File: src/rtl/keypad_encoder.sv
// 4x4 active-low matrix keypad scanner with frame-based debounce and a
// valid/ack holding register for the CPU side.
module keypad_encoder #(
    parameter int SCAN_DIV       = 1000,
    parameter int DEBOUNCE_SCANS = 8
) (
    input  logic       clk,
    input  logic       n_reset,
    input  logic [3:0] row_in,
    output logic [3:0] col_out,
    output logic [3:0] key_code,
    output logic       key_valid,
    input  logic       key_ack,
    output logic       overrun
);

    localparam int SLOT_W = $clog2(SCAN_DIV);
    localparam int CNT_W  = $clog2(DEBOUNCE_SCANS + 1);
    localparam logic [SLOT_W-1:0] SLOT_LAST  = SLOT_W'(SCAN_DIV - 1);
    localparam logic [CNT_W-1:0]  CNT_TARGET = CNT_W'(DEBOUNCE_SCANS);

    typedef enum logic [1:0] {S_IDLE, S_CONFIRM, S_HELD} state_t;

    logic [3:0]        row_meta_q, row_sync_q;
    logic [SLOT_W-1:0] slot_q, slot_d;
    logic [1:0]        col_idx_q, col_idx_d;
    logic [3:0]        col_out_q, col_out_d;
    logic [15:0]       frame_q, frame_d;
    state_t            state_q, state_d;
    logic [3:0]        cand_q, cand_d;
    logic [CNT_W-1:0]  cnt_q, cnt_d;
    logic [3:0]        key_code_q, key_code_d;
    logic              key_valid_q, key_valid_d;
    logic              overrun_q, overrun_d;

    logic        slot_end, frame_end, accept;
    logic [15:0] frame_now;
    logic [1:0]  low_count;
    logic [3:0]  low_idx;
    logic        is_single;

    // Scan timing and frame accumulation; bit index of the frame is {row, col}.
    always_comb begin
        slot_end  = (slot_q == SLOT_LAST);
        frame_end = slot_end && (col_idx_q == 2'd3);
        slot_d    = slot_end ? '0 : slot_q + SLOT_W'(1);
        col_idx_d = slot_end ? col_idx_q + 2'd1 : col_idx_q;
        col_out_d = ~(4'b0001 << col_idx_d);

        frame_now = frame_q;
        for (int r = 0; r < 4; r++) begin
            frame_now[{2'(r), col_idx_q}] = row_sync_q[2'(r)];
        end
        frame_d = slot_end ? frame_now : frame_q;

        low_count = 2'd0;
        low_idx   = 4'd0;
        for (int i = 0; i < 16; i++) begin
            if (!frame_now[4'(i)]) begin
                low_idx = 4'(i);
                if (low_count != 2'd2) low_count = low_count + 2'd1;
            end
        end
        is_single = (low_count == 2'd1);
    end

    // Debounce FSM, stepped only at frame end.
    always_comb begin
        state_d = state_q;
        cand_d  = cand_q;
        cnt_d   = cnt_q;
        accept  = 1'b0;
        if (frame_end) begin
            case (state_q)
                S_IDLE: begin
                    if (is_single) begin
                        cand_d = low_idx;
                        if (DEBOUNCE_SCANS == 1) begin
                            accept  = 1'b1;
                            cnt_d   = '0;
                            state_d = S_HELD;
                        end else begin
                            cnt_d   = CNT_W'(1);
                            state_d = S_CONFIRM;
                        end
                    end
                end
                S_CONFIRM: begin
                    if (is_single && (low_idx == cand_q)) begin
                        if (cnt_q + CNT_W'(1) >= CNT_TARGET) begin
                            accept  = 1'b1;
                            cnt_d   = '0;
                            state_d = S_HELD;
                        end else begin
                            cnt_d = cnt_q + CNT_W'(1);
                        end
                    end else if (is_single) begin
                        cand_d = low_idx;
                        cnt_d  = CNT_W'(1);
                    end else begin
                        cnt_d   = '0;
                        state_d = S_IDLE;
                    end
                end
                S_HELD: begin
                    if (low_count == 2'd0) begin
                        if (cnt_q + CNT_W'(1) >= CNT_TARGET) begin
                            cnt_d   = '0;
                            state_d = S_IDLE;
                        end else begin
                            cnt_d = cnt_q + CNT_W'(1);
                        end
                    end else begin
                        cnt_d = '0;
                    end
                end
                default: begin
                    cnt_d   = '0;
                    state_d = S_IDLE;
                end
            endcase
        end
    end

    // CPU handshake: an ack on the accept edge frees the slot for the new key.
    always_comb begin
        key_code_d  = key_code_q;
        key_valid_d = key_valid_q;
        overrun_d   = overrun_q;
        if (key_ack && key_valid_q) begin
            key_valid_d = 1'b0;
            overrun_d   = 1'b0;
        end
        if (accept) begin
            if (!key_valid_q || key_ack) begin
                key_code_d  = low_idx;
                key_valid_d = 1'b1;
            end else begin
                overrun_d = 1'b1;
            end
        end
    end

    always_ff @(posedge clk or negedge n_reset) begin
        if (!n_reset) begin
            row_meta_q  <= 4'hF;
            row_sync_q  <= 4'hF;
            slot_q      <= '0;
            col_idx_q   <= 2'd0;
            col_out_q   <= 4'b1110;
            frame_q     <= 16'hFFFF;
            state_q     <= S_IDLE;
            cand_q      <= 4'd0;
            cnt_q       <= '0;
            key_code_q  <= 4'd0;
            key_valid_q <= 1'b0;
            overrun_q   <= 1'b0;
        end else begin
            row_meta_q  <= row_in;
            row_sync_q  <= row_meta_q;
            slot_q      <= slot_d;
            col_idx_q   <= col_idx_d;
            col_out_q   <= col_out_d;
            frame_q     <= frame_d;
            state_q     <= state_d;
            cand_q      <= cand_d;
            cnt_q       <= cnt_d;
            key_code_q  <= key_code_d;
            key_valid_q <= key_valid_d;
            overrun_q   <= overrun_d;
        end
    end

    assign col_out   = col_out_q;
    assign key_code  = key_code_q;
    assign key_valid = key_valid_q;
    assign overrun   = overrun_q;

endmodule

File: config.mk
export PLATFORM = asap7
export DESIGN_NAME = keypad_encoder
export DESIGN_NICKNAME = d
export VERILOG_FILES = /design/src/rtl/keypad_encoder.sv
export SDC_FILE = /design/constraint.sdc
export NUM_CORES = 1
export LEC_CHECK = 0
export BUFFER_PORTS_ARGS = -buffer_cell BUFx2_ASAP7_75t_R
export CAP_MARGIN = 20
export CELL_PAD_IN_SITES_DETAIL_PLACEMENT = 0
export CELL_PAD_IN_SITES_GLOBAL_PLACEMENT = 1
export CORE_MARGIN = 2
export CORE_UTILIZATION = 45
export CORNER = TC
export DETAILED_ROUTE_END_ITERATION = 10
export GPL_TIMING_DRIVEN = 0
export PLACE_DENSITY_LB_ADDON = 0.1
export SLEW_MARGIN = 20
export SYNTH_ARGS = -nofsm -noshare
export SYNTH_HDL_FRONTEND = slang
export SYNTH_SLANG_ARGS = --single-unit
File: constraint.sdc
# times in ps, capacitances in fF
create_clock -name clk -period 496 [get_ports clk]
set_clock_uncertainty 5 [all_clocks]
set_input_delay 49.6 -clock clk [delete_from_list [all_inputs] [get_ports clk]]
set_output_delay 49.6 -clock clk [all_outputs]
set_load 5 [all_outputs]
Word-level counts from Yosys, hierarchy flattened
Index checks and enable logic that the tools add are counted.
{"block": "classes", "addsub": 10, "order_cmp": 9, "n_eq_ne": 19, "shift": 1, "n_mux": 62, "bitwise_logic": 1, "reduce_logical": 16}
{"operator": "$bwmux 16", "n": 4}
{"operator": "$mux 4", "n": 12}
{"operator": "$mux 2", "n": 21}
{"operator": "$ne 2x2->1 const B", "n": 11}
{"operator": "$mux 1", "n": 17}
{"operator": "$add 2x1->2 const B", "n": 8}
{"operator": "$pmux 4 s3", "n": 1}
{"operator": "$add 10x1->10 const B", "n": 1}
{"operator": "$eq 10x10->1 const B", "n": 1}
{"operator": "$lt 4x5->1 const B", "n": 2}
{"operator": "$mux 10", "n": 1}
{"operator": "$demux 1 s2", "n": 4}
{"operator": "$ge 4x1->1 const B", "n": 2}
{"operator": "$pmux 4 s2", "n": 1}
{"operator": "$logic_and 1x1->1", "n": 7}
{"operator": "$ne 3x3->1 const B", "n": 2}
{"operator": "$pmux 2 s3", "n": 1}
{"operator": "$reduce_and 6->1", "n": 1}
{"operator": "$lt 2x5->1 const B", "n": 1}
{"operator": "$lt 3x5->1 const B", "n": 1}
{"operator": "$add 4x1->4 const B", "n": 1}
{"operator": "$eq 2x1->1 const B", "n": 2}
{"operator": "$eq 2x2->1 const B", "n": 2}
{"operator": "$eq 4x4->1", "n": 1}
{"operator": "other kinds (11)", "n": 13}
{"block": "word_totals", "register_bits": 52, "in_bits": 7}

Longest topological paths before layout
{"block": "logic_depth", "depth_word": 36, "mapped_depth": 12}

Worst setup path before layout
OpenSTA, ideal clock, no wires.
{"block": "synth_path", "path_kind": "reg-to-reg", "startpoint": "reg frame_q[0]", "endpoint": "reg state_q[0]", "t_arrival_ps": 398.4, "required_time_ps": 482.3, "setup_slack_ps": 83.9, "path_stages_with_launch": 12, "n_path_buf": 2, "period_less_slack_ps": 412.1, "path_cell_list": "DFFASRHQNx1 > OR2x2 > OR4x1 > OA211x2 > BUFx6f > XNOR2x1 > OR4x1 > AOI21x1 > AOI211x1 > BUFx6f > OA211x2 > OR3x1"}
{"block": "synth_via", "elab_chain_len": 30}
{"element": "from (decl)", "line_no": "28", "source": "logic [15:0] frame_q, frame_d;"}
{"element": "from (signal assigned)", "line_no": "164", "source": "frame_q <= frame_d;"}
{"element": "$bwmux 16 * (4 in series)", "line_no": "52", "source": "frame_now[{2'(r), col_idx_q}] = row_sync_q[2'(r)];"}
{"element": "$mux 1 *", "line_no": "59", "source": "if (!frame_now[4'(i)]) begin"}
{"element": "$add 2x1->2 or $ne 2x2->1 (tied branches)", "line_no": "61", "source": "if (low_count != 2'd2) low_count = low_count + 2'd1;"}
{"element": "$mux 2", "line_no": "61"}
{"element": "$mux 2 *", "line_no": "59"}
{"element": "$add 2x1->2 or $ne 2x2->1 (tied branches)", "line_no": "61"}
{"element": "$mux 2", "line_no": "61"}
{"element": "$mux 2 *", "line_no": "59"}
{"element": "[11 not listed]"}
{"element": "$mux 2 *", "line_no": "59"}
{"element": "$add 2x1->2 or $ne 2x2->1 (tied branches)", "line_no": "61"}
{"element": "$mux 2", "line_no": "61"}
{"element": "$mux 2 *", "line_no": "59"}
{"element": "$eq 2x1->1", "line_no": "64", "source": "is_single = (low_count == 2'd1);"}
{"element": "$logic_and 1x1->1", "line_no": "89", "source": "if (is_single && (low_idx == cand_q)) begin"}
{"element": "$ne 3x3->1 (no source line) or $mux 2 (tied branches)"}
{"element": "$reduce_and 6->1 (no source line) or $pmux 2 s3 (tied branches)"}
{"element": "to (signal assigned)", "line_no": "165", "source": "state_q <= state_d;"}
{"element": "to (decl)", "line_no": "29", "source": "state_t state_q, state_d;"}
Mark *: on every way between the ends. The rest lies on a longest branch, timed or not.
A chain may end at the register's enable or synchronous reset.

Worst setup path after layout
{"block": "layout_path", "startpoint": "reg col_idx_q[0]", "endpoint": "reg key_code_q[2] (netlist: key_code[2])"}
{"block": "layout_via", "elab_chain_len": 36}
{"element": "from (decl)", "line_no": "26", "source": "logic [1:0] col_idx_q, col_idx_d;"}
{"element": "from (signal assigned)", "line_no": "162", "source": "col_idx_q <= col_idx_d;"}
{"element": "$lt 2x5->1 (not written as such) or $ge 2x1->1 (tied branches)", "line_no": "52"}
{"element": "$logic_and 1x1->1 (not written as such)", "line_no": "52"}
{"element": "$mux 1 (not written as such)", "line_no": "52"}
{"element": "$demux 1 s2", "line_no": "52"}
{"element": "$bwmux 16 (4 in series)", "line_no": "52"}
{"element": "$mux 1", "line_no": "59"}
{"element": "$add 2x1->2 or $ne 2x2->1 (tied branches)", "line_no": "61"}
{"element": "$mux 2", "line_no": "61"}
{"element": "[17 not listed]"}
{"element": "$mux 2", "line_no": "61"}
{"element": "$mux 2", "line_no": "59"}
{"element": "$eq 2x1->1", "line_no": "64"}
{"element": "$logic_and 1x1->1", "line_no": "89"}
{"element": "$mux 1", "line_no": "89"}
{"element": "$mux 1", "line_no": "74", "source": "case (state_q)"}
{"element": "$mux 1", "line_no": "73", "source": "if (frame_end) begin"}
{"element": "$reduce_and 2->1 (no source line)"}
{"element": "to (signal assigned)", "line_no": "168", "source": "key_code_q <= key_code_d;"}
{"element": "to (decl)", "line_no": "32", "source": "logic [3:0] key_code_q, key_code_d;"}
Parallel ways exist; a longest one is shown, timed or not.

==> metrics <==
status completed; proportion of layout cells with a drive suffix above 1 0.296; clock latency at the later pin of the worst-skew pair ~56 ps; FFs w/ async S/R, synth 1.00; Crit Path Category flop to flop; Initial DRC Count 49; Critical Path AT 471 ps; CTS root buffer BUFx2; crit path cell chain BUFx4f, BUFx3, NOR2x1, AO21x1, OR3x1, AO32x1, AO21x1, NAND2x1, NOR2x1, AND5x1, AOI21x1; hpwl dp 536 microns; Die ar. 179 sq um; max incr delay on CP 67 ps; post-route setup TNS 0 ps; Routed WL per cell 1.71 microns; Pwr per Cell Area 2740 nW/um^2; ANT cells 0; I/O Buffers 13; CP endpoint kind flop; largest area contributor in the netlist DFFASRHQNx1; overall power 0.000124 W; io pins 17; Final Setup Violations 0; clock transition at the registers of the reported paths between 40 and 50 ps; worst-path maximum fanout 10; most frequent cells in the layout DFFASRHQNx1, TIEHIx1, BUFx2, INVx1, OR3x1; Primary FF master, synth DFFASRHQNx1; core area 85.3 sq um; Lkg Pwr 37.5 nW; final core utilization 0.531; fillers 503; die span in x 13.4 microns; DRT Pass-1 Iters 4; Yosys warnings 1; total number of vias 2799; Worst path top cell family by delay simple AND/OR/NAND/NOR gates; Final ANT Viol Nets 0; first-pass GRT wire length around 1200 microns; Post-Route WL 724 microns; CTS tree done; hold violation total from the final report 0; critical path's slowest cell DFFASRHQNx1; fin nets 361; pin count of the biggest net entering global routing 42; ranking of synthesized cells by area DFFASRHQNx1, OR3x1, NAND2x1; DRC Markers 0; vias in the first global route 2512; VDD IR-drop max 1150 uV; Unique masters post-synth 40; Critical Path Start Type flop; synthesized flop and latch total 41; Die Height 13.4 microns; Pins Over Slew Limit 0; Avg Synthesized Cell Area between 0.1 and 0.15 sq um; Initial Utilization 0.465; CTS max path bufs 2; Fmax achieved 2.28 GHz; Buf/Inv on CP 2; Max-Cap Viols 0; RSZ-0062 raised after global routing no; Req. time, crit path roughly 530 ps; htree depth 2; Overflow after GRT 0; Final min period 439 ps; total global-route track usage 0.0495; sequential fraction of the synthesis area 0.392; CTS buffer count 5; measured slew at the worst slew-check pin 210 ps; gpl congestion 0.552; clock sink total 41; Tcrit/Tclk final 0.885; Synth Instances 290; relative slew slack 0.343; Yosys top cell area share 0.392; Hold Path Class input port to flop; Via density ~6.6; Layout area overhead 14.3%; Mapped Area 39.6 sq um; FP Rows 34
path summary, 6_finish.rpt:
kind                                          from                       to  slack [ps]  cells after the start
setup / recovery            col_idx_q[0]$_DFF_PN0_  key_code[2]$_DFFE_PN0P_          57                     11
hold / removal                           row_in[0]  row_meta_q[0]$_DFF_PN1_          14                      3
setup reg to reg            col_idx_q[0]$_DFF_PN0_  key_code[2]$_DFFE_PN0P_          57                     11
hold reg to reg            row_meta_q[0]$_DFF_PN1_  row_sync_q[0]$_DFF_PN1_          39                      1
max in group asynchronous                  n_reset  row_meta_q[1]$_DFF_PN1_         370                      1
min in group asynchronous                  n_reset     cnt_q[0]$_DFFE_PN0P_          21                      1
cells in the mapped netlist, types with 3 or more instances:
| cell | number |
|---|---|
| AND2x2 | 12 |
| AND3x1 | 10 |
| AND4x1 | 4 |
| AND5x1 | 4 |
| AO21x1 | 18 |
| AOI21x1 | 11 |
| BUFx2 | 8 |
| BUFx6f | 3 |
| DFFASRHQNx1 | 41 |
| INVx1 | 28 |
| NAND2x1 | 19 |
| NOR2x1 | 14 |
| OA211x2 | 8 |
| OA21x2 | 16 |
| OAI21x1 | 8 |
| OAI22x1 | 3 |
| OR2x2 | 12 |
| OR3x1 | 27 |
| OR4x1 | 7 |
| OR5x1 | 6 |
| XNOR2x2 | 4 |
| XOR2x2 | 4 |
report_power, final:
part | internal (W) | leakage, nW | switching (W)
Sequential | 0.0000617 | 6.53 | 0.000000154
Clock | 0.0000204 | 0.801 | 0.0000335
Combinational | 0.00000214 | 30.2 | 0.00000633
through the flow:
step           instances  setup WS, ps  cell area [sq um]  hold WS, ps
6_report             423          57.2               45.3         14.4
5_1_grt              423          40.7               45.3         9.78
3_3_place_gp         411          65.2               44.3         41.7
2_1_floorplan        330          83.9               41.4         17.9
4_1_cts              423          60.1               45.3         12.7
3_5_place_dp         411          63.4               44.3         42.4
worst min-delay path: stages:
cell and delay, ps:
BUFx2 15, BUFx2 17, BUFx2 17
logic make-up after synthesis:
group | Yosys count | synth area share
buffers and inverters | 45 | 0.0706
flip-flops | 41 | 0.392
XOR/XNOR | 9 | 0.0368
other | 2 | 0.00221
AND/OR/NAND/NOR | 118 | 0.277
AO/OA/AOI/OAI | 75 | 0.221
per-layer routing:
metal  wire length, microns  GRT usage  vias up
M7                        0          0        -
M6                        0          0        0
M5                       12     0.0111        0
M4                       41     0.0128       11
M3                      350     0.0995       97
M2                      319      0.116     1589
M1                        -          -     1102
sequential cells by signal, indices dropped and copies added, names as in the netlist:
name,count
slot_q,10
frame_q,8
col_out,4
cand_q,3
cnt_q,3
key_code,3
col_idx_q,2
row_meta_q,2
row_sync_q,2
state_q,2
key_valid,1
overrun,1
repair_timing:
action / CTS / global route
hold buffers: 4 / 0
resized for setup: 0 / 0
endpoints found under the hold margin: 2 / 0
setup buffers: 0 / 0
layout make-up:
class	instances	area [sq um]	share of cell area
Tie cell	42	1.84	0.0405
Buffer	15	1.43	0.0315
Tap cell	68	1.98	0.0438
Clock buffer	6	0.569	0.0125
Sequential cell	41	15.5	0.343
Timing Repair Buffer	17	1.24	0.0273
Multi-Input combinational cell	202	21.2	0.468
Clock inverter	2	0.146	0.00322
Inverter	30	1.37	0.0302
Note: power is estimated with default switching activity, not from simulation.
